`src/rtl/mig7_tester_pkg.sv`:
```
// Shared types, command encodings and the data-pattern helper for mig7_tester.
package mig7_tester_pkg;

    localparam logic [2:0] CMD_WRITE = 3'b000;
    localparam logic [2:0] CMD_READ  = 3'b001;

    // Widest data bus the pattern helper can fill; DATA_WIDTH must not exceed it.
    localparam int PAT_MAX_WIDTH = 512;

    typedef enum logic [1:0] {
        ST_IDLE  = 2'd0,
        ST_WRITE = 2'd1,
        ST_READ  = 2'd2,
        ST_DONE  = 2'd3
    } state_t;

    // Beat pattern: 32-bit lane k of beat index holds seed + index + k.
    function automatic logic [PAT_MAX_WIDTH-1:0] pattern_word(input logic [31:0] seed,
                                                              input logic [31:0] index);
        logic [PAT_MAX_WIDTH-1:0] w;
        w = '0;
        for (int k = 0; k < PAT_MAX_WIDTH / 32; k++) begin
            w[k*32 +: 32] = seed + index + 32'(k);
        end
        return w;
    endfunction

endpackage

```
`src/rtl/mig7_tester_if.sv`:
```
// MIG7 application (user) port bundle between the tester and the MIG instance.
interface mig7_tester_if #(
    parameter int ADDR_WIDTH = 28,
    parameter int DATA_WIDTH = 128
);
    logic [ADDR_WIDTH-1:0]   app_addr;
    logic [2:0]              app_cmd;
    logic                    app_en;
    logic [DATA_WIDTH-1:0]   app_wdf_data;
    logic                    app_wdf_end;
    logic [DATA_WIDTH/8-1:0] app_wdf_mask;
    logic                    app_wdf_wren;
    logic [DATA_WIDTH-1:0]   app_rd_data;
    logic                    app_rd_data_end;
    logic                    app_rd_data_valid;
    logic                    app_rdy;
    logic                    app_wdf_rdy;
    logic                    app_sr_req;
    logic                    app_ref_req;
    logic                    app_zq_req;
    logic                    app_sr_active;
    logic                    app_ref_ack;
    logic                    app_zq_ack;

    modport master (
        output app_addr, app_cmd, app_en, app_wdf_data, app_wdf_end, app_wdf_mask,
               app_wdf_wren, app_sr_req, app_ref_req, app_zq_req,
        input  app_rd_data, app_rd_data_end, app_rd_data_valid, app_rdy, app_wdf_rdy,
               app_sr_active, app_ref_ack, app_zq_ack
    );

    modport slave (
        input  app_addr, app_cmd, app_en, app_wdf_data, app_wdf_end, app_wdf_mask,
               app_wdf_wren, app_sr_req, app_ref_req, app_zq_req,
        output app_rd_data, app_rd_data_end, app_rd_data_valid, app_rdy, app_wdf_rdy,
               app_sr_active, app_ref_ack, app_zq_ack
    );
endinterface

```
`src/rtl/mig7_tester.sv`:
```
// Traffic generator/checker: writes a seeded pattern over a beat range through
// the MIG7 user port, reads it back in order and tallies mismatching beats.
module mig7_tester
    import mig7_tester_pkg::*;
#(
    parameter int ADDR_WIDTH = 28,
    parameter int DATA_WIDTH = 128,
    parameter int CNT_WIDTH  = 16,
    parameter int ADDR_STEP  = 8,
    parameter int ERR_WIDTH  = 16
) (
    input  logic                  clk,
    input  logic                  rst,
    input  logic                  start,
    input  logic                  loop_en,
    input  logic [ADDR_WIDTH-1:0] start_addr,
    input  logic [CNT_WIDTH-1:0]  num_words,
    input  logic [31:0]           seed,
    input  logic                  init_calib_complete,
    output logic                  busy,
    output logic                  done,
    output logic                  pass,
    output logic [ERR_WIDTH-1:0]  err_cnt,
    output logic [ADDR_WIDTH-1:0] err_addr,
    output logic [31:0]           pass_cnt,
    mig7_tester_if.master         mig
);

    localparam logic [ADDR_WIDTH-1:0] STEP    = ADDR_WIDTH'(ADDR_STEP);
    localparam logic [ERR_WIDTH-1:0]  ERR_MAX = {ERR_WIDTH{1'b1}};

    state_t                 state;
    logic [ADDR_WIDTH-1:0]  base_addr;
    logic [CNT_WIDTH-1:0]   num_r;
    logic [31:0]            seed_r;
    logic [CNT_WIDTH-1:0]   wc;
    logic [CNT_WIDTH-1:0]   dc;
    logic [CNT_WIDTH-1:0]   rc;
    logic [ADDR_WIDTH-1:0]  rd_addr;

    logic                   cmd_fire;
    logic                   wdf_fire;
    logic                   rd_fire;
    logic [CNT_WIDTH-1:0]   wc_inc;
    logic [CNT_WIDTH-1:0]   dc_inc;
    logic [CNT_WIDTH-1:0]   rc_inc;
    logic                   wr_cmd_done;
    logic                   wr_data_done;
    logic                   rd_last;
    logic                   rd_mismatch;
    logic [31:0]            first_seed;
    logic [PAT_MAX_WIDTH-1:0] pat_first_full;
    logic [PAT_MAX_WIDTH-1:0] pat_wr_full;
    logic [PAT_MAX_WIDTH-1:0] pat_rd_full;
    logic [DATA_WIDTH-1:0]  pat_first;
    logic [DATA_WIDTH-1:0]  pat_wr_next;
    logic [DATA_WIDTH-1:0]  pat_rd;
    logic [ERR_WIDTH-1:0]   err_cnt_nxt;
    logic [ADDR_WIDTH-1:0]  err_addr_nxt;
    logic                   unused_ok;

    assign mig.app_wdf_end  = 1'b1;
    assign mig.app_wdf_mask = '0;
    assign mig.app_sr_req   = 1'b0;
    assign mig.app_ref_req  = 1'b0;
    assign mig.app_zq_req   = 1'b0;

    // Handshakes, counter look-ahead and the patterns for the next beat of each stream.
    always_comb begin
        cmd_fire     = mig.app_en & mig.app_rdy;
        wdf_fire     = mig.app_wdf_wren & mig.app_wdf_rdy;
        rd_fire      = (state == ST_READ) & mig.app_rd_data_valid;
        wc_inc       = wc + CNT_WIDTH'(1);
        dc_inc       = dc + CNT_WIDTH'(1);
        rc_inc       = rc + CNT_WIDTH'(1);
        wr_cmd_done  = (wc == num_r) | (cmd_fire & (wc_inc == num_r));
        wr_data_done = (dc == num_r) | (wdf_fire & (dc_inc == num_r));
        rd_last      = rd_fire & (rc_inc == num_r);
        first_seed   = (state == ST_IDLE) ? seed : seed_r + 32'd1;
        pat_first_full = pattern_word(first_seed, 32'd0);
        pat_wr_full    = pattern_word(seed_r, 32'(dc_inc));
        pat_rd_full    = pattern_word(seed_r, 32'(rc));
        pat_first    = pat_first_full[DATA_WIDTH-1:0];
        pat_wr_next  = pat_wr_full[DATA_WIDTH-1:0];
        pat_rd       = pat_rd_full[DATA_WIDTH-1:0];
        rd_mismatch  = mig.app_rd_data != pat_rd;
    end

    // Error tally: cleared at the start of a fresh test or after a clean loop pass, bumped per bad beat.
    always_comb begin
        err_cnt_nxt  = err_cnt;
        err_addr_nxt = err_addr;
        case (state)
            ST_IDLE: begin
                if (start && init_calib_complete) begin
                    err_cnt_nxt  = '0;
                    err_addr_nxt = '0;
                end
            end
            ST_READ: begin
                if (rd_fire && rd_mismatch) begin
                    if (err_cnt != ERR_MAX) begin
                        err_cnt_nxt = err_cnt + ERR_WIDTH'(1);
                    end
                    if (err_cnt == '0) begin
                        err_addr_nxt = rd_addr;
                    end
                end
            end
            ST_DONE: begin
                if (loop_en && start && pass) begin
                    err_cnt_nxt  = '0;
                    err_addr_nxt = '0;
                end
            end
            default: ;
        endcase
    end

    // Sideband bits the tester never needs are folded here so nothing dangles.
    assign unused_ok = &{1'b0, mig.app_rd_data_end, mig.app_sr_active, mig.app_ref_ack,
                         mig.app_zq_ack, pat_first_full, pat_wr_full, pat_rd_full};

    // Main sequencer: owns the state, beat counters and every registered MIG request output.
    always_ff @(posedge clk) begin
        if (rst) begin
            state            <= ST_IDLE;
            base_addr        <= '0;
            num_r            <= '0;
            seed_r           <= '0;
            wc               <= '0;
            dc               <= '0;
            rc               <= '0;
            rd_addr          <= '0;
            busy             <= 1'b0;
            done             <= 1'b0;
            pass             <= 1'b1;
            err_cnt          <= '0;
            err_addr         <= '0;
            pass_cnt         <= '0;
            mig.app_en       <= 1'b0;
            mig.app_addr     <= '0;
            mig.app_cmd      <= CMD_WRITE;
            mig.app_wdf_wren <= 1'b0;
            mig.app_wdf_data <= '0;
        end else begin
            err_cnt  <= err_cnt_nxt;
            err_addr <= err_addr_nxt;
            pass     <= (err_cnt_nxt == '0);
            case (state)
                ST_IDLE: begin
                    if (start && init_calib_complete) begin
                        base_addr <= start_addr;
                        num_r     <= num_words;
                        seed_r    <= seed;
                        wc        <= '0;
                        dc        <= '0;
                        rc        <= '0;
                        rd_addr   <= start_addr;
                        if (num_words == '0) begin
                            state    <= ST_DONE;
                            done     <= 1'b1;
                            pass_cnt <= pass_cnt + 32'd1;
                        end else begin
                            state            <= ST_WRITE;
                            busy             <= 1'b1;
                            mig.app_en       <= 1'b1;
                            mig.app_cmd      <= CMD_WRITE;
                            mig.app_addr     <= start_addr;
                            mig.app_wdf_wren <= 1'b1;
                            mig.app_wdf_data <= pat_first;
                        end
                    end
                end
                ST_WRITE: begin
                    if (cmd_fire) begin
                        wc <= wc_inc;
                        if (wc_inc == num_r) begin
                            mig.app_en <= 1'b0;
                        end else begin
                            mig.app_addr <= mig.app_addr + STEP;
                        end
                    end
                    if (wdf_fire) begin
                        dc <= dc_inc;
                        if (dc_inc == num_r) begin
                            mig.app_wdf_wren <= 1'b0;
                        end else begin
                            mig.app_wdf_data <= pat_wr_next;
                        end
                    end
                    if (wr_cmd_done && wr_data_done) begin
                        state        <= ST_READ;
                        wc           <= '0;
                        mig.app_en   <= 1'b1;
                        mig.app_cmd  <= CMD_READ;
                        mig.app_addr <= base_addr;
                    end
                end
                ST_READ: begin
                    if (cmd_fire) begin
                        wc <= wc_inc;
                        if (wc_inc == num_r) begin
                            mig.app_en <= 1'b0;
                        end else begin
                            mig.app_addr <= mig.app_addr + STEP;
                        end
                    end
                    if (rd_fire) begin
                        rc      <= rc_inc;
                        rd_addr <= rd_addr + STEP;
                    end
                    if (rd_last) begin
                        state      <= ST_DONE;
                        busy       <= 1'b0;
                        done       <= 1'b1;
                        mig.app_en <= 1'b0;
                        pass_cnt   <= pass_cnt + 32'd1;
                    end
                end
                ST_DONE: begin
                    if (loop_en && start) begin
                        seed_r  <= seed_r + 32'd1;
                        wc      <= '0;
                        dc      <= '0;
                        rc      <= '0;
                        rd_addr <= base_addr;
                        if (num_r == '0) begin
                            pass_cnt <= pass_cnt + 32'd1;
                        end else begin
                            state            <= ST_WRITE;
                            busy             <= 1'b1;
                            done             <= 1'b0;
                            mig.app_en       <= 1'b1;
                            mig.app_cmd      <= CMD_WRITE;
                            mig.app_addr     <= base_addr;
                            mig.app_wdf_wren <= 1'b1;
                            mig.app_wdf_data <= pat_first;
                        end
                    end else if (!start) begin
                        state <= ST_IDLE;
                        done  <= 1'b0;
                    end
                end
                default: state <= ST_IDLE;
            endcase
        end
    end

endmodule

```
`src/flat_wrapper.sv`:
```
// flat-port wrapper written by rule: the top's interface ports become plain ports
module mig7_tester_flat import mig7_tester_pkg::*;
#(
    parameter int ADDR_WIDTH = 28,
    parameter int DATA_WIDTH = 128,
    parameter int CNT_WIDTH  = 16,
    parameter int ADDR_STEP  = 8,
    parameter int ERR_WIDTH  = 16
)
  (clk, rst, start, loop_en, start_addr, num_words, seed, init_calib_complete, busy, done, pass, err_cnt, err_addr, pass_cnt, mig_app_addr, mig_app_cmd, mig_app_en, mig_app_wdf_data, mig_app_wdf_end, mig_app_wdf_mask, mig_app_wdf_wren, mig_app_sr_req, mig_app_ref_req, mig_app_zq_req, mig_app_rd_data, mig_app_rd_data_end, mig_app_rd_data_valid, mig_app_rdy, mig_app_wdf_rdy, mig_app_sr_active, mig_app_ref_ack, mig_app_zq_ack);
  mig7_tester_if #(.ADDR_WIDTH(ADDR_WIDTH), .DATA_WIDTH(DATA_WIDTH)) mig_i ();
  input  logic clk;
  input  logic rst;
  input  logic start;
  input  logic loop_en;
  input  logic [ADDR_WIDTH-1:0] start_addr;
  input  logic [CNT_WIDTH-1:0] num_words;
  input  logic [31:0] seed;
  input  logic init_calib_complete;
  output logic busy;
  output logic done;
  output logic pass;
  output logic [ERR_WIDTH-1:0] err_cnt;
  output logic [ADDR_WIDTH-1:0] err_addr;
  output logic [31:0] pass_cnt;
  output wire logic [$bits(mig_i.app_addr)-1:0] mig_app_addr;
  output wire logic [$bits(mig_i.app_cmd)-1:0] mig_app_cmd;
  output wire logic [$bits(mig_i.app_en)-1:0] mig_app_en;
  output wire logic [$bits(mig_i.app_wdf_data)-1:0] mig_app_wdf_data;
  output wire logic [$bits(mig_i.app_wdf_end)-1:0] mig_app_wdf_end;
  output wire logic [$bits(mig_i.app_wdf_mask)-1:0] mig_app_wdf_mask;
  output wire logic [$bits(mig_i.app_wdf_wren)-1:0] mig_app_wdf_wren;
  output wire logic [$bits(mig_i.app_sr_req)-1:0] mig_app_sr_req;
  output wire logic [$bits(mig_i.app_ref_req)-1:0] mig_app_ref_req;
  output wire logic [$bits(mig_i.app_zq_req)-1:0] mig_app_zq_req;
  input wire logic [$bits(mig_i.app_rd_data)-1:0] mig_app_rd_data;
  input wire logic [$bits(mig_i.app_rd_data_end)-1:0] mig_app_rd_data_end;
  input wire logic [$bits(mig_i.app_rd_data_valid)-1:0] mig_app_rd_data_valid;
  input wire logic [$bits(mig_i.app_rdy)-1:0] mig_app_rdy;
  input wire logic [$bits(mig_i.app_wdf_rdy)-1:0] mig_app_wdf_rdy;
  input wire logic [$bits(mig_i.app_sr_active)-1:0] mig_app_sr_active;
  input wire logic [$bits(mig_i.app_ref_ack)-1:0] mig_app_ref_ack;
  input wire logic [$bits(mig_i.app_zq_ack)-1:0] mig_app_zq_ack;
  assign mig_app_addr = mig_i.app_addr;
  assign mig_app_cmd = mig_i.app_cmd;
  assign mig_app_en = mig_i.app_en;
  assign mig_app_wdf_data = mig_i.app_wdf_data;
  assign mig_app_wdf_end = mig_i.app_wdf_end;
  assign mig_app_wdf_mask = mig_i.app_wdf_mask;
  assign mig_app_wdf_wren = mig_i.app_wdf_wren;
  assign mig_app_sr_req = mig_i.app_sr_req;
  assign mig_app_ref_req = mig_i.app_ref_req;
  assign mig_app_zq_req = mig_i.app_zq_req;
  assign mig_i.app_rd_data = mig_app_rd_data;
  assign mig_i.app_rd_data_end = mig_app_rd_data_end;
  assign mig_i.app_rd_data_valid = mig_app_rd_data_valid;
  assign mig_i.app_rdy = mig_app_rdy;
  assign mig_i.app_wdf_rdy = mig_app_wdf_rdy;
  assign mig_i.app_sr_active = mig_app_sr_active;
  assign mig_i.app_ref_ack = mig_app_ref_ack;
  assign mig_i.app_zq_ack = mig_app_zq_ack;
  mig7_tester #(.ADDR_WIDTH(ADDR_WIDTH), .DATA_WIDTH(DATA_WIDTH), .CNT_WIDTH(CNT_WIDTH), .ADDR_STEP(ADDR_STEP), .ERR_WIDTH(ERR_WIDTH)) u_core (.clk(clk), .rst(rst), .start(start), .loop_en(loop_en), .start_addr(start_addr), .num_words(num_words), .seed(seed), .init_calib_complete(init_calib_complete), .busy(busy), .done(done), .pass(pass), .err_cnt(err_cnt), .err_addr(err_addr), .pass_cnt(pass_cnt), .mig(mig_i));
endmodule
```
`config.mk`:
```
export PLATFORM = ihp-sg13g2
export DESIGN_NAME = mig7_tester_flat
export DESIGN_NICKNAME = d
export VERILOG_FILES = /design/src/rtl/mig7_tester_pkg.sv /design/src/rtl/mig7_tester_if.sv /design/src/rtl/mig7_tester.sv /design/src/flat_wrapper.sv
export SDC_FILE = /design/constraint.sdc
export NUM_CORES = 1
export LEC_CHECK = 0
export ABC_AREA = 1
export BUFFER_PORTS_ARGS = -buffer_cell sg13g2_buf_4
export CORE_UTILIZATION = 45
export CTS_CLUSTER_SIZE = 6
export DETAILED_ROUTE_END_ITERATION = 10
export PLACE_DENSITY = 0.66
export SLEW_MARGIN = 20
export SYNTH_ARGS = -nofsm -noshare
export SYNTH_HDL_FRONTEND = slang
export SYNTH_SLANG_ARGS = --single-unit
```
`constraint.sdc`:
```
create_clock -name clk -period 4.84 [get_ports clk]
set_input_delay 0.484 -clock clk [delete_from_list [all_inputs] [get_ports clk]]
set_output_delay 0.484 -clock clk [all_outputs]
set_load 0.005 [all_outputs]
```
`ihp-sg13g2_excerpts/config.mk`:
```
# From ihp-sg13g2/config.mk (excerpt)
# The design's config.mk overrides what is set with ?=.
export DONT_USE_CELLS += \
sg13g2_lgcp_1 \
sg13g2_sighold \
sg13g2_slgcp_1 \
sg13g2_dfrbp_2
export IO_PLACER_V ?= Metal2
export IO_PLACER_H ?= Metal3
export CORE_MARGIN ?= 17.5
export PLACE_DENSITY ?= 0.65
export MIN_ROUTING_LAYER    ?= Metal2
export MAX_ROUTING_LAYER    ?= Metal5
```
`ihp-sg13g2_excerpts/tech.lef`:
```
# From ihp-sg13g2/lef/sg13g2_tech.lef (excerpt)
LAYER Metal1
  TYPE ROUTING ;
  DIRECTION HORIZONTAL ;
  PITCH 0.42 ;
  WIDTH 0.16 ;
END Metal1
LAYER Metal2
  TYPE ROUTING ;
  DIRECTION VERTICAL ;
  PITCH 0.48 ;
  WIDTH 0.20 ;
END Metal2
LAYER Metal3
  TYPE ROUTING ;
  DIRECTION HORIZONTAL ;
  PITCH 0.42 ;
  WIDTH 0.20 ;
END Metal3
LAYER Metal4
  TYPE ROUTING ;
  DIRECTION VERTICAL ;
  PITCH 0.48 ;
  WIDTH 0.20 ;
END Metal4
LAYER Metal5
  TYPE ROUTING ;
  DIRECTION HORIZONTAL ;
  PITCH 0.42 ;
  WIDTH 0.20 ;
END Metal5
# From ihp-sg13g2/lef/sg13g2_stdcell.lef (excerpt)
SITE CoreSite
  CLASS CORE ;
  SIZE 0.48 BY 3.78 ;
END CoreSite
```
`ihp-sg13g2_excerpts/setRC.tcl`:
```
# From ihp-sg13g2/setRC.tcl (excerpt)
# kohm/um and pF/um, for estimates until the routed wires are extracted.
set_layer_rc -layer Metal2 -resistance 2.53519E-03 -capacitance 1.69121E-04
set_layer_rc -layer Metal3 -resistance 1.54329E-03 -capacitance 1.82832E-04
set_layer_rc -layer Metal4 -resistance 6.31424E-04 -capacitance 1.66454E-04
set_layer_rc -layer Metal5 -resistance 6.84051E-04 -capacitance 8.57431E-05
set_wire_rc -signal -resistance 2.07259E-03 -capacitance 1.73072E-04
set_wire_rc -clock -resistance 2.48603E-03 -capacitance 1.44812E-04
```
`ihp-sg13g2_excerpts/cells.lib`:
```
/* Parts of the Liberty data used for synthesis and timing (excerpt, values as in the source).
   Cells: for some kinds of gate, the type with the most instances after synthesis of run 1. Some
   cells of the worst setup path after synthesis of run 1 are included. Delay tables are given for
   some arcs of that path, cut to the rows and columns near its slews and loads. Further tables are
   examples, with their first few index points only. Everything else is left out. */
/* ihp-sg13g2/lib/sg13g2_stdcell_typ_1p20V_25C.lib */
library (sg13g2_stdcell_typ_1p20V_25C) {
  delay_model : table_lookup;
  capacitive_load_unit (1,pf);
  leakage_power_unit : "1pW";
  time_unit : "1ns";
  voltage_unit : "1V";
  nom_temperature : 25;
  nom_voltage : 1.2;
  operating_conditions (sg13g2_stdcell_typ_1p20V_25C) {
    process : 1;
    temperature : 25;
    voltage : 1.2;
  }
  lu_table_template (TIMING_DELAY_7x7ds1) {
    variable_1 : input_net_transition;
    variable_2 : total_output_net_capacitance;
  }
  power_lut_template (passive_POWER_7x1ds1) {
    variable_1 : input_transition_time;
  }
  cell (sg13g2_buf_2) {
    area : 9.072;
    pin (X) {
      direction : "output";
      function : "A";
      timing () {
        related_pin : "A";
        timing_sense : positive_unate;
        timing_type : combinational;
        cell_fall (TIMING_DELAY_7x7ds1) {
          index_1 ("0.0186, 0.0966");
          index_2 ("0.001, 0.0468");
          values ( \
            "0.0610477, 0.122568", \
            "0.0973287, 0.160149" \
          );
        }
      }
    }
    pin (A) {
      direction : "input";
      capacitance : 0.00261926;
      rise_capacitance : 0.002663;
      fall_capacitance : 0.00257552;
    }
  }
  cell (sg13g2_dfrbpq_1) {
    area : 48.9888;
    cell_leakage_power : 510.516;
    pin (Q) {
      direction : "output";
      function : "IQ";
      timing () {
        related_pin : "CLK";
        timing_sense : non_unate;
        timing_type : rising_edge;
        cell_rise (TIMING_DELAY_7x7ds1) {
          index_1 ("0.0186, 0.0966");
          index_2 ("0.001, 0.0234, 0.039");
          values ( \
            "0.156312, 0.221556, 0.264872", \
            "0.193883, 0.259702, 0.303134" \
          );
        }
      }
    }
    pin (CLK) {
      direction : "input";
      capacitance : 0.00276968;
      rise_capacitance : 0.00296935;
      fall_capacitance : 0.00253673;
      internal_power () {
        rise_power (passive_POWER_7x1ds1) {
          index_1 ("0.0186, 0.0966");
          values ( \
            "0.0110468, 0.0106605" \
          );
        }
      }
    }
    pin (D) {
      direction : "input";
      capacitance : 0.00141962;
      rise_capacitance : 0.00140953;
      fall_capacitance : 0.00142972;
    }
    pin (RESET_B) {
      direction : "input";
      capacitance : 0.00508666;
      rise_capacitance : 0.00509659;
      fall_capacitance : 0.00507838;
    }
    ff (IQ,IQN) {
      clear : "RESET_B'";
      clocked_on : "CLK";
      next_state : "D";
    }
  }
  cell (sg13g2_inv_1) {
    area : 5.4432;
    cell_leakage_power : 63.0032;
    pin (Y) {
      direction : "output";
      function : "!(A)";
    }
    pin (A) {
      direction : "input";
      capacitance : 0.00286745;
      rise_capacitance : 0.0029192;
      fall_capacitance : 0.00281571;
    }
  }
  cell (sg13g2_inv_4) {
    area : 10.8864;
    pin (Y) {
      direction : "output";
      function : "!(A)";
      timing () {
        related_pin : "A";
        timing_sense : negative_unate;
        timing_type : combinational;
        cell_rise (TIMING_DELAY_7x7ds1) {
          index_1 ("0.0186, 0.0966");
          index_2 ("0.001, 0.0936");
          values ( \
            "0.01671, 0.0844096", \
            "0.031066, 0.126824" \
          );
        }
      }
    }
    pin (A) {
      direction : "input";
      capacitance : 0.0112211;
      rise_capacitance : 0.0114223;
      fall_capacitance : 0.0110198;
    }
  }
  cell (sg13g2_nand2_1) {
    area : 7.2576;
    cell_leakage_power : 81.2456;
    pin (Y) {
      direction : "output";
      function : "!(A*B)";
    }
    pin (A) {
      direction : "input";
      capacitance : 0.00288593;
      rise_capacitance : 0.00292764;
      fall_capacitance : 0.00284422;
    }
    pin (B) {
      direction : "input";
      capacitance : 0.00297812;
      rise_capacitance : 0.00309603;
      fall_capacitance : 0.0028602;
    }
  }
  cell (sg13g2_nand3_1) {
    area : 9.072;
    pin (Y) {
      direction : "output";
      function : "!(A*B*C)";
      timing () {
        related_pin : "A";
        timing_sense : negative_unate;
        timing_type : combinational;
        cell_fall (TIMING_DELAY_7x7ds1) {
          index_1 ("0.0186, 0.0966");
          index_2 ("0.001, 0.0234");
          values ( \
            "0.0439296, 0.180243", \
            "0.0694206, 0.217081" \
          );
        }
      }
    }
    pin (A) {
      direction : "input";
      capacitance : 0.00287977;
      rise_capacitance : 0.00291574;
      fall_capacitance : 0.0028438;
    }
    pin (B) {
      direction : "input";
      capacitance : 0.00300949;
      rise_capacitance : 0.00311491;
      fall_capacitance : 0.00290407;
    }
    pin (C) {
      direction : "input";
      capacitance : 0.00297917;
      rise_capacitance : 0.00310025;
      fall_capacitance : 0.00285809;
    }
  }
  cell (sg13g2_nor2_1) {
    area : 7.2576;
    cell_leakage_power : 82.9235;
    pin (Y) {
      direction : "output";
      function : "!(A+B)";
    }
    pin (A) {
      direction : "input";
      capacitance : 0.00304068;
      rise_capacitance : 0.00301218;
      fall_capacitance : 0.00306918;
    }
    pin (B) {
      direction : "input";
      capacitance : 0.00291906;
      rise_capacitance : 0.00299277;
      fall_capacitance : 0.00284534;
    }
  }
  cell (sg13g2_nor2_2) {
    area : 10.8864;
    pin (Y) {
      direction : "output";
      function : "!(A+B)";
      timing () {
        related_pin : "B";
        timing_sense : negative_unate;
        timing_type : combinational;
        cell_rise (TIMING_DELAY_7x7ds1) {
          index_1 ("0.0186, 0.0966, 0.174, 0.3294");
          index_2 ("0.001, 0.0234");
          values ( \
            "0.0310609, 0.0993172", \
            "0.0515849, 0.133242", \
            "0.062146, 0.161613", \
            "0.0767924, 0.204997" \
          );
        }
      }
    }
    pin (A) {
      direction : "input";
      capacitance : 0.00580332;
      rise_capacitance : 0.0057576;
      fall_capacitance : 0.00584904;
    }
    pin (B) {
      direction : "input";
      capacitance : 0.00560432;
      rise_capacitance : 0.00575112;
      fall_capacitance : 0.00545751;
    }
  }
}
```
# Use of the excerpt's cells after synthesis of run 1
[synth_cell_usage] cell="nand2_1" n=768 total_area_um2=5573.8
[synth_cell_usage] cell="inv_1" n=468 total_area_um2=2547.4
[synth_cell_usage] cell="nor2_1" n=427 total_area_um2=3099.0
[synth_cell_usage] cell="dfrbpq_1" n=390 total_area_um2=19105.6
[synth_cell_usage] cell="nand3_1" n=210 total_area_um2=1905.1
[synth_cell_usage] cell="nor2_2" n=35 total_area_um2=381.0
[synth_cell_usage] cell="buf_2" n=17 total_area_um2=154.2
[synth_cell_usage] cell="inv_4" n=8 total_area_um2=87.1
[synth_cell_usage] cell="types not in the excerpt (30)" n=1850 total_area_um2=20058.6
[synth_cell_usage] cell="all cells" n=4173 total_area_um2=52911.9

# Cell delays on the worst setup path before layout of run 1
# OpenSTA, ideal clock, no wires.
[synth_launch] path_kind="register to register" launch_clock_arrival_ns=0.0000
[synth_path_arcs] cell="dfrbpq_1" arc="CLK -> Q" edges="rise -> rise" input_slew_ns=0.0000 fanout=1 output_load_pF=0.0173 arc_delay_ns=0.1948 out_arrival_ns=0.1948
[synth_path_arcs] cell="buf_16" arc="A -> X" edges="rise -> rise" input_slew_ns=0.0798 fanout=6 output_load_pF=0.0202 arc_delay_ns=0.0894 out_arrival_ns=0.2842
[synth_path_arcs] cell="nand3_1" arc="C -> Y" edges="rise -> fall" input_slew_ns=0.0220 fanout=3 output_load_pF=0.0134 arc_delay_ns=0.1332 out_arrival_ns=0.4174
[synth_path_arcs] cell="nor2_2" arc="B -> Y" edges="fall -> rise" input_slew_ns=0.1324 fanout=3 output_load_pF=0.0107 arc_delay_ns=0.0955 out_arrival_ns=0.5130
[synth_path_arcs] cell="nand3_1" arc="A -> Y" edges="rise -> fall" input_slew_ns=0.0802 fanout=1 output_load_pF=0.0036 arc_delay_ns=0.0806 out_arrival_ns=0.5936
[synth_path_arcs] cell="buf_4" arc="A -> X" edges="fall -> fall" input_slew_ns=0.0644 fanout=4 output_load_pF=0.0133 arc_delay_ns=0.0930 out_arrival_ns=0.6865
[synth_path_arcs] cell="nand3b_1" arc="A_N -> Y" edges="fall -> fall" input_slew_ns=0.0268 fanout=1 output_load_pF=0.0026 arc_delay_ns=0.0892 out_arrival_ns=0.7757
[synth_path_arcs] cell="buf_2" arc="A -> X" edges="fall -> fall" input_slew_ns=0.0507 fanout=4 output_load_pF=0.0130 arc_delay_ns=0.0922 out_arrival_ns=0.8679
[synth_path_arcs] cell="nand3b_1" arc="A_N -> Y" edges="fall -> fall" input_slew_ns=0.0340 fanout=1 output_load_pF=0.0036 arc_delay_ns=0.0980 out_arrival_ns=0.9660
[synth_path_arcs] cell="buf_4" arc="A -> X" edges="fall -> fall" input_slew_ns=0.0594 fanout=4 output_load_pF=0.0221 arc_delay_ns=0.0968 out_arrival_ns=1.0627
[synth_path_arcs] cell="inv_4" arc="A -> Y" edges="fall -> rise" input_slew_ns=0.0330 fanout=2 output_load_pF=0.0058 arc_delay_ns=0.0232 out_arrival_ns=1.0858
[synth_path_arcs] cell="nand4_1" arc="A -> Y" edges="rise -> fall" input_slew_ns=0.0164 fanout=3 output_load_pF=0.0101 arc_delay_ns=0.1294 out_arrival_ns=1.2152
[synth_path_arcs] cell="[... 20 more ...]"
[synth_path_arcs] cell="nand2_2" arc="A -> Y" edges="rise -> fall" input_slew_ns=0.0257 fanout=2 output_load_pF=0.0083 arc_delay_ns=0.0460 out_arrival_ns=2.8541
[synth_path_arcs] cell="nor2_2" arc="B -> Y" edges="fall -> rise" input_slew_ns=0.0440 fanout=3 output_load_pF=0.0117 arc_delay_ns=0.0724 out_arrival_ns=2.9265
[synth_path_arcs] cell="nand2_2" arc="A -> Y" edges="rise -> fall" input_slew_ns=0.0694 fanout=2 output_load_pF=0.0083 arc_delay_ns=0.0595 out_arrival_ns=2.9860
[synth_path_arcs] cell="nor2_2" arc="B -> Y" edges="fall -> rise" input_slew_ns=0.0458 fanout=3 output_load_pF=0.0117 arc_delay_ns=0.0730 out_arrival_ns=3.0590
[synth_path_arcs] cell="nand2_2" arc="A -> Y" edges="rise -> fall" input_slew_ns=0.0697 fanout=2 output_load_pF=0.0083 arc_delay_ns=0.0596 out_arrival_ns=3.1186
[synth_path_arcs] cell="nor2_2" arc="B -> Y" edges="fall -> rise" input_slew_ns=0.0458 fanout=3 output_load_pF=0.0117 arc_delay_ns=0.0730 out_arrival_ns=3.1916
[synth_path_arcs] cell="nand2_2" arc="A -> Y" edges="rise -> fall" input_slew_ns=0.0697 fanout=1 output_load_pF=0.0110 arc_delay_ns=0.0664 out_arrival_ns=3.2581
[synth_path_arcs] cell="inv_4" arc="A -> Y" edges="fall -> rise" input_slew_ns=0.0532 fanout=3 output_load_pF=0.0116 arc_delay_ns=0.0323 out_arrival_ns=3.2904
[synth_path_arcs] cell="nand2_2" arc="A -> Y" edges="rise -> fall" input_slew_ns=0.0257 fanout=3 output_load_pF=0.0164 arc_delay_ns=0.0642 out_arrival_ns=3.3546
[synth_path_arcs] cell="nor2_2" arc="B -> Y" edges="fall -> rise" input_slew_ns=0.0662 fanout=2 output_load_pF=0.0088 arc_delay_ns=0.0701 out_arrival_ns=3.4247
[synth_path_arcs] cell="nor2_2" arc="B -> Y" edges="rise -> fall" input_slew_ns=0.0617 fanout=1 output_load_pF=0.0054 arc_delay_ns=0.0379 out_arrival_ns=3.4626
[synth_path_arcs] cell="nor3_2" arc="C -> Y" edges="fall -> rise" input_slew_ns=0.0287 fanout=1 output_load_pF=0.0014 arc_delay_ns=0.0512 out_arrival_ns=3.5138
[synth_path_end] arrival_time_ns=3.5138 t_required_ns=4.7141 path_slack_ns=1.2004

==> results of run 1 <==
## cell usage in the layout, fill, tap and decap left out, types with 240 or more instances in the layout
| cell | count |
|---|---|
| tiehi | 391 |
| xnor2_1 | 252 |
| inv_1 | 468 |
| a21oi_1 | 375 |
| buf_1 | 240 |
| o21ai_1 | 240 |
| buf_4 | 453 |
| nand2_1 | 761 |
| dfrbpq_1 | 389 |
| nor2_1 | 427 |
## per-layer routing
layer	track usage, %	wire [um]	up-vias
Metal1	-	-	15190
Metal2	27.59	66250	12790
Metal3	21.90	67200	580
Metal4	0.07632	4244	13
Metal5	0	150	-
## through the flow
stage	std cells	power, mW	area [um2]	hold slack [ns]
3_5_place_dp	4955	11.69	60790	0.2825
5_1_grt	5065	16.70	65350	0.1866
6_report	5065	15.84	65350	0.2900
4_1_cts	5052	15.84	65190	0.2358
2_1_floorplan	4583	9.524	55890	0.2735
3_3_place_gp	4955	11.63	60790	0.2816
## kinds of logic (layout without fill, tap and decap cells)
kind of cell	count (synthesis)	after routing
DFF	390	390
AOI/OAI and AO/OA	796	796
and+or+nand+nor	1858	1858
other	2	412
xor gates and xnor gates	308	308
buffers and inverters	819	1301
## layout make-up
cell class	instances	share of cell area, %
clock buffer	97	6.733
inverter	503	4.331
multi-input combinational	2962	42.26
sequential	390	29.24
tie	412	4.575
timing repair buffer	701	12.86
## state kept, by name, indices dropped and copies added (netlist names), 28 cells and up
name,count
u_core.rd_addr,28
u_core.pass_cnt,32
u_core.mig.app_wdf_data,126
u_core.base_addr,28
u_core.seed_r,32
u_core.err_addr,28
u_core.mig.app_addr,28
## report_power, final
part	internal (mW)	switching (mW)
combinational	2.10	3.48
clock	2.90	1.22
sequential	5.61	0.514
total	10.6	5.22
## worst max-delay path: cells and delay by family, from the launching register on
kind	cells	cell delay [ns]
xor+xnor	2	0.31
buf+inv	6	0.48
flops	1	0.26
simple gates	34	3.24
## what timing repair did
| action | 4_1_cts | 5_1_grt |
|---|---|---|
| setup endpoints to repair | 0 | 32 |
| setup buffers | 0 | 13 |
| gates resized for setup | 0 | 11 |
## worst min-delay path by stage
stage | start | end
floorplan | u_core.mig.app_wdf_data[100] | u_core.mig.app_wdf_data[100]
global route | num_words[3] | u_core.num_r[3]
global placement | u_core.mig.app_wdf_data[34] | u_core.mig.app_wdf_data[34]
detailed placement | u_core.mig.app_wdf_data[34] | u_core.mig.app_wdf_data[34]
finish | u_core.mig.app_wdf_data[100] | u_core.mig.app_wdf_data[100]
CTS | rst | u_core.pass_cnt[27]
==> results.yml, run 1 <==
route:
  wirelength_mm: 137.8
  drcViolationCount: 0
  drt_iter0_drc: 1357
  routed_via_density: 5.641
  num_vias: 28570
  ant_nets: 0
  first_pass_iters: 5
  wl_per_cell_um: 27.21
timing:
  hold_viol_final: 0
  rsz0062_at_grt: "true"
  setup_tns_ns: 0
  fin_crit_ns: 4.455
  setup_ws_ns: 0.3852
  slew_violations: 0
  slew_headroom_pct: 75.42
  maxClockFrequency_mhz: 224.5
  drv_fanout: 1
  finalClockSkew_ns: 0.02455
  tightest_slew_ns: 0.6162
  finalSetupViolations: 0
  period_share_pct: 92.04
worst_setup_path:
  required_ns: 5.04
  max_stage_delay_ns: 0.26
  cp-endpoint: "u_core.pass_cnt[24]"
  crit_type: "reg -> reg"
  critical_path.startpoint_type: "register"
  cp.arrival_ns: 4.66
  crit_fanout: 7
  r2r_end: "u_core.pass_cnt[24]"
  rr_worst_depth: 42
  crit_path_end_kind: "register"
  worst_r2r_startpoint: "u_core.rc[1]"
  r2r_setup_slack_ns: 0.39
  startpoint: "u_core.rc[1]"
  slowest_stage: "dfrbpq_1"
run:
  cap_violations: 0
power_and_ir_drop:
  power.density_mw_per_mm2: 242.3
  cellLeakagePower_nw: 3520
  ir_drop_uv: 20070
clock_tree:
  clock_path_buffers: 3
  cts_sinks: 390
  clock-root-buffer: "buf_16"
  hold_buffers: 0
  path_clk_slew_ns: 0.02
  clk_latency_ns: 0.34
  cts_tree: "built"
  cts_max_level: 4
  cts_buffers: 82
outcome:
  violations: "max-fanout violations"
  outcome: "complete, but fails checks"
floorplan:
  fp.dieW_um: 377.9
  taps: 0
  start_util_pct: 45.45
  fp.coreArea_mm2: 0.1164
  rows: 90
  ioPinCount: 476
  fp.dieArea_mm2: 0.1428
  die_h_um: 377.9
global_route:
  track_usage_pct: 12.29
  grt_max_degree: 17
  grt_overflow: 0
  grt_pass1_vias: 28720
  antenna_found_initial: 0
  grt_pass1_wl_mm: 204.3
yosys:
  synthDominantCellAreaShare_pct: 36.11
  syn_avg_cell_area_um2: 12.68
  seq_area_frac_synth_pct: 36.11
  synth-xor-area-share_pct: 8.449
  yosysWarnings: 1
  netlist_area_mm2: 0.05292
  synth_cell_types: 38
  synthCells: 4173
  ys_top_cells_by_count: "768 x nand2_1, 468 x inv_1, 427 x nor2_1"
  synth_top_area_cell: "dfrbpq_1"
  ys_ff_latch: 390
  synth_comb_area_leader: "simple AND/OR/NAND/NOR gates"
  synthMuxAreaShare_pct: 0
  synth_area_leaders: "dfrbpq_1 36%, nand2_1 11%, xnor2_1 6.9%"
  synth_ff_type: "dfrbpq_1"
  synth.most_common_cell: "nand2_1"
  synth_compound_area_share_pct: 14.89
  yosys.area_share.simple_pct: 28.78
final_layout:
  final_util_pct: 56.13
  drive_above_1_share_pct: 13.72
  finalNetCount: 5268
  area_growth_pct: 23.51
  multiInputGateArea_mm2: 0.02762
  seq_area_mm2: 0.01911
  fillCellCount: 6811
  num_antenna_cells: 0
placed_design:
  dpl.hpwl_mm: 115.0
  post-place-ws_ns: 0.2103
  place_congestion: 0.5508
  io_buffers: 449
min_path:
  hold_path_class: "reg -> reg"
  hold_depth: 2
No activity file was read; power rests on OpenSTA's default activity.
==> inputs of run 2 (changes only) <==
--- a/config.mk
+++ b/config.mk
@@ -7,10 +7,9 @@
 export LEC_CHECK = 0
 export ABC_AREA = 1
 export BUFFER_PORTS_ARGS = -buffer_cell sg13g2_buf_4
-export CORE_UTILIZATION = 45
+export CORE_UTILIZATION = 35
 export CTS_CLUSTER_SIZE = 6
 export DETAILED_ROUTE_END_ITERATION = 10
-export PLACE_DENSITY = 0.66
 export SLEW_MARGIN = 20
 export SYNTH_ARGS = -nofsm -noshare
 export SYNTH_HDL_FRONTEND = slang
==> run 2 against run 1 <==
- the run still ends with max-fanout violations unresolved
- global-route usage is 2.0 points lower
- combinational power is 2% higher
- clock power hardly changed
- core utilization is 12 points lower
- maximum frequency is 0.42% lower
- routed wire length is 6.9% higher
- non-clock buffer count is 83 higher
- sequential share of layout area is 0.45 points lower
- worst setup slack worse by 0.019 ns
- register-to-register slack worse by 0.02 ns
- worst hold slack worse by 0.012 ns
- design area is 1.6% higher
- largest power group unchanged
==> results.yml, run 2 (synthesis gave the netlist of run 1 again) <==
outcome:
  outcome: "complete, but fails checks"
  violations: "max-fanout violations"
final_layout:
  final_cells: 5148
  top_regs: "u_core.mig.app_wdf_data (126), u_core.pass_cnt (32), u_core.seed_r (32)"
  num_antenna_cells: 0
  fin_area_mm2: 0.06639
  mostFrequentLayoutCell: "nand2_1"
  finalNetCount: 5351
  final_cell_mix: "738 x nand2_1, 468 x inv_1, 452 x buf_4, 414 x nor2_1, 391 x tiehi"
  drive_above_1_share_pct: 14.84
  largest_register_ffs: 126
  final_util_pct: 44.34
  regMostFlops: "u_core.mig.app_wdf_data"
  area_growth_pct: 25.47
route:
  first_pass_iters: 5
  ant_nets: 0
  wirelength_mm: 147.3
  drt_iter0_drc: 1674
  num_vias: 29500
  drcViolationCount: 0
  wl_per_cell_um: 28.62
  routed_via_density: 5.729
placed_design:
  place_inst: 4988
  io_buffers: 449
  place_congestion: 0.5569
  post-place-ws_ns: 0.1940
  dpl.hpwl_mm: 123.5
  post_dp_cell_area_mm2: 0.06109
global_route:
  grt_pass1_wl_mm: 213.9
  track_usage_pct: 10.29
  grt_overflow: 0
  grt_max_degree: 17
  grt_pass1_vias: 29280
  antenna_found_initial: 1
worst_setup_path:
  worst_r2r_startpoint: "u_core.rc[0]"
  critical_path.startpoint_type: "register"
  crit_type: "reg -> reg"
  startpoint: "u_core.rc[0]"
  slowest_stage: "nand3_1"
  crit_path_end_kind: "register"
  cp.arrival_ns: 4.73
  required_ns: 5.09
  crit_fanout: 7
  max_stage_delay_ns: 0.27
floorplan:
  fp.dieW_um: 423.8
  taps: 0
  ioPinCount: 476
  fp.dieArea_mm2: 0.1796
  start_util_pct: 35.34
  fp.coreArea_mm2: 0.1497
  rows: 102
  die_h_um: 423.8
min_path:
  hold_path_class: "reg -> reg"
  holdCritStartpoint: "u_core.rd_addr[25]"
timing:
  slew_headroom_pct: 82.43
  finalClockSkew_ns: 0.1053
  drv_fanout: 1
  hold_viol_final: 0
  fin_crit_ns: 4.474
  slew_violations: 0
  finalSetupViolations: 0
  fin_hold_ws_ns: 0.2778
  setup_ws_ns: 0.3662
  tightest_slew_ns: 0.4405
  maxClockFrequency_mhz: 223.5
  period_share_pct: 92.43
power_and_ir_drop:
  seq_power_share_pct: 38.5
  power.density_mw_per_mm2: 241.4
  intPower_mw: 10.69
  clock_power_share_pct: 25.9
  swShare_pct: 33.26
  switchingPower_mw: 5.332
  cellLeakagePower_nw: 5559
  ir_drop_uv: 14400
  p_comb_share_pct: 35.6
clock_tree:
  cts_tree: "built"
  cts_sinks: 390
  clock-root-buffer: "buf_16"
  clk_latency_ns: 0.40
  path_clk_slew_ns: 0.02
  cts_max_level: 4
  clock_path_buffers: 3
  cts_buffers: 82
run:
  cap_violations: 0
-- run 2: cell count changes in the layout (fill, tap and decap cells not counted), sizes merged --
| cell | change |
|---|---|
| buf | +76 |
| dlygate4sd3 | +7 |
-- run 2: path summary, 6_finish.rpt --
| path | slack, ns | end | depth (start not counted) |
|---|---|---|---|
| setup / recovery | 0.37 | u_core.pass_cnt[24] | 40 |
| hold / removal | 0.28 | u_core.err_addr[25] | 2 |
| setup reg to reg | 0.37 | u_core.pass_cnt[24] | 40 |
| hold reg to reg | 0.28 | u_core.err_addr[25] | 2 |
-- run 2: critical path, delay by kind of cell, from the launching register on --
family | cells | cell delay (ns)
xor+xnor | 2 | 0.30
buf+inv | 4 | 0.29
flops | 1 | 0.18
simple gates | 34 | 3.62
-- run 2: layout make-up --
type,instances,area [um2]
Clock buffer,97,4400
Inverter,503,2834
Tie cell,412,2990
Sequential cell,390,19110
Multi-Input combinational cell,2962,27830
Fill cell,9325,83330
Timing Repair Buffer,784,9228
-- run 2: per-layer routing --
| metal | vias to the layer above | track usage (%) | wire, um |
|---|---|---|---|
| Metal2 | 13360 | 23.40 | 71790 |
| Metal1 | 15370 | - | - |
| Metal3 | 747 | 17.89 | 69970 |
| Metal5 | - | 0.09499 | 425 |
| Metal4 | 18 | 0.2127 | 5131 |
-- run 2: through the flow --
step / power, mW / setup TNS (ns)
2_1_floorplan: 9.524 / 0
5_1_grt: 16.92 / -0.03089
3_3_place_gp: 11.72 / 0
4_1_cts: 15.96 / 0
6_report: 16.03 / 0
3_5_place_dp: 11.79 / 0
-- run 2: power groups by stage --
| stage | combinational (mW) | clock (mW) | sequential (mW) |
|---|---|---|---|
| finish | 5.70 | 4.15 | 6.18 |
| global route | 6.31 | 4.35 | 6.26 |
| CTS | 5.60 | 4.17 | 6.19 |
| detailed placement | 5.57 | 0 | 6.21 |
| global placement | 5.51 | 0 | 6.21 |
| floorplan | 3.64 | 0 | 5.89 |
-- run 2: timing repair --
action / CTS / global route
resized for setup: 0 / 80
hold buffers: 0 / 7
setup endpoints to repair: 0 / 43
hold endpoints to repair: 0 / 8
setup buffers: 0 / 57
==> inputs of run 3 (changes only) <==
--- a/config.mk
+++ b/config.mk
@@ -7,9 +7,12 @@
 export LEC_CHECK = 0
 export ABC_AREA = 1
 export BUFFER_PORTS_ARGS = -buffer_cell sg13g2_buf_4
+export CELL_PAD_IN_SITES_DETAIL_PLACEMENT = 1
+export CELL_PAD_IN_SITES_GLOBAL_PLACEMENT = 1
 export CORE_UTILIZATION = 35
 export CTS_CLUSTER_SIZE = 6
 export DETAILED_ROUTE_END_ITERATION = 10
+export PLACE_DENSITY_LB_ADDON = 0.1
 export SLEW_MARGIN = 20
 export SYNTH_ARGS = -nofsm -noshare
 export SYNTH_HDL_FRONTEND = slang
==> run 3 against run 2 <==
- the flow still finishes with violations (max-fanout violations)
- register-to-register slack better by 0.06 ns
- core utilization is 0.34 points lower
- via count is 2.1% lower
- non-clock buffer count is 40 lower
- maximum frequency is 1.4% higher
- total power is 0.42% higher
- first-iteration DRC count is 20% lower
- critical path depth is 2 higher
- sequential share of layout area is 0.23 points higher
- count of clock-buffer cells in the layout stayed put
- clock power hardly changed
- largest power group unchanged
==> results.yml, run 3 (synthesis gave the netlist of run 1 again) <==
route:
  drt-metal2-wl_mm: 79.34
  wirelength_mm: 157.8
  wl_metal3_mm: 76.32
  route.metal4.wl_mm: 2.070
  drt_iter0_drc: 1345
  ant_nets: 0
  first_pass_iters: 5
  num_vias: 28880
  drcViolationCount: 0
  wl_per_cell_um: 30.87
  routed_via_density: 5.651
final_layout:
  finalNetCount: 5312
  largest_register_ffs: 126
  regMostFlops: "u_core.mig.app_wdf_data"
  final_cell_mix: "750 x nand2_1, 469 x inv_1, 453 x buf_4, 422 x nor2_1, 391 x tiehi"
  num_antenna_cells: 0
  fin_area_mm2: 0.06588
  top_regs: "u_core.mig.app_wdf_data (126), u_core.pass_cnt (32), u_core.seed_r (32)"
  mostFrequentLayoutCell: "nand2_1"
  area_growth_pct: 24.51
  drive_above_1_share_pct: 14.36
timing:
  slew_headroom_pct: 79.90
  period_share_pct: 91.15
  setup_tns_ns: 0
  setup_ws_ns: 0.4285
  maxClockFrequency_mhz: 226.7
  finalSetupViolations: 0
  fin_hold_ws_ns: 0.2914
  slew_violations: 0
  fin_crit_ns: 4.412
  hold_viol_final: 0
  drv_fanout: 1
  finalClockSkew_ns: 0.01683
  tightest_slew_ns: 0.5041
worst_setup_path:
  r2r_end: "u_core.pass_cnt[24]"
  critical_path.startpoint_type: "register"
  required_ns: 5.05
  worst_r2r_startpoint: "u_core.rc[0]"
  r2r_setup_slack_ns: 0.43
  cp-endpoint: "u_core.pass_cnt[24]"
  crit_fanout: 7
  rr_worst_depth: 42
  slowest_stage: "nand3b_1"
  crit_type: "reg -> reg"
  startpoint: "u_core.rc[0]"
  cp.arrival_ns: 4.62
  max_stage_delay_ns: 0.20
  crit_path_end_kind: "register"
global_route:
  grt_max_degree: 17
  grtUsagemetal4_pct: 0.07630
  grt_overflow: 0
  grt_pass1_wl_mm: 230.9
  track_usage_pct: 11.14
  grt_use_metal2_pct: 25.23
  grt_pass1_vias: 30910
  grt-busiest-layer: "Metal2"
  gr-usage-metal3_pct: 19.65
  antenna_found_initial: 0
floorplan:
  rows: 102
  fp.dieW_um: 423.8
  start_util_pct: 35.34
  fp.dieArea_mm2: 0.1796
  die_h_um: 423.8
  taps: 0
  fp.coreArea_mm2: 0.1497
  ioPinCount: 476
placed_design:
  place_congestion: 0.5446
  post_dp_cell_area_mm2: 0.06084
  post-place-ws_ns: -0.02370
  dpl.hpwl_mm: 132.7
  io_buffers: 449
clock_tree:
  cts_buffers: 83
  cts_max_level: 4
  clock_path_buffers: 3
  cts_sinks: 390
  cts_tree: "built"
  clk_latency_ns: 0.34
  path_clk_slew_ns: 0.03
  clock-root-buffer: "buf_16"
  hold_buffers: 0
outcome:
  violations: "max-fanout violations"
  outcome: "complete, but fails checks"
power_and_ir_drop:
  ir_drop_uv: 6995
  power_mw: 16.10
  cellLeakagePower_nw: 5110
  power.density_mw_per_mm2: 244.3
min_path:
  hold_path_class: "reg -> reg"
run:
  cap_violations: 0
[run 3: cell count changes in the layout (fill, tap and decap cells not counted), moves of 6 or more]
cell	before	now
buf_8	10	4
dlygate4sd3_1	7	0
buf_1	298	278
nand2_2	67	55
nand2_1	738	750
buf_2	17	9
nor2_2	48	40
nor2_1	414	422
[run 3: worst min-delay path by stage]
stage | startpoint | to | slack [ns] | cells past startpoint
after floorplan | u_core.mig.app_wdf_data[100] | u_core.mig.app_wdf_data[100] | 0.27 | 2
after global placement | u_core.mig.app_wdf_data[101] | u_core.mig.app_wdf_data[101] | 0.28 | 2
after detailed placement | u_core.mig.app_wdf_data[5] | u_core.mig.app_wdf_data[5] | 0.29 | 2
after CTS | rst | u_core.err_addr[20] | 0.25 | 2
after global routing | num_words[3] | u_core.num_r[3] | 0.24 | 3
final | u_core.mig.app_wdf_data[34] | u_core.mig.app_wdf_data[34] | 0.29 | 2
[run 3: through the flow]
step | cells | util, %
floorplan | 4583 | -
global placement | 4963 | 40.64
detailed placement | 4963 | 40.64
CTS | 5065 | 43.61
global route | 5111 | 44.00
finish | 5111 | 44.00
[run 3: final cells by class]
| cell class | instances | area (um2) |
|---|---|---|
| clock inverters | 3 | 21.77 |
| flip-flops and latches | 390 | 19110 |
| fillers | 11030 | 83840 |
| inverters | 503 | 2836 |
| tie cells | 412 | 2990 |
| repair buffers | 744 | 8769 |
| clock buffers | 97 | 4400 |
| multi-input cells | 2962 | 27750 |
[run 3: worst max-delay path, delay by kind of cell (launching register included)]
family / cells / cell delay [ns]
buffers and inverters: 6 / 0.51
XOR/XNOR: 2 / 0.27
flip-flops: 1 / 0.19
AND/OR/NAND/NOR: 34 / 3.30
[run 3: where the power goes]
part,switching (mW),total [mW],internal [mW]
sequential,0.543,6.16,5.61
combinational,3.64,5.77,2.13
clock,1.26,4.17,2.90
[run 3: metal layers]
layer	up-vias	share of wire, %
Metal1	15290	-
Metal2	13310	50
Metal3	286	48
Metal4	4	1.3
Metal5	-	0.023
[run 3: timing repair]
item / CTS / global route
setup endpoints to repair: 10 / 74
resized for setup: 1 / 60
pin swaps: 1 / 18
gates cloned: 0 / 0
setup buffers: 2 / 46
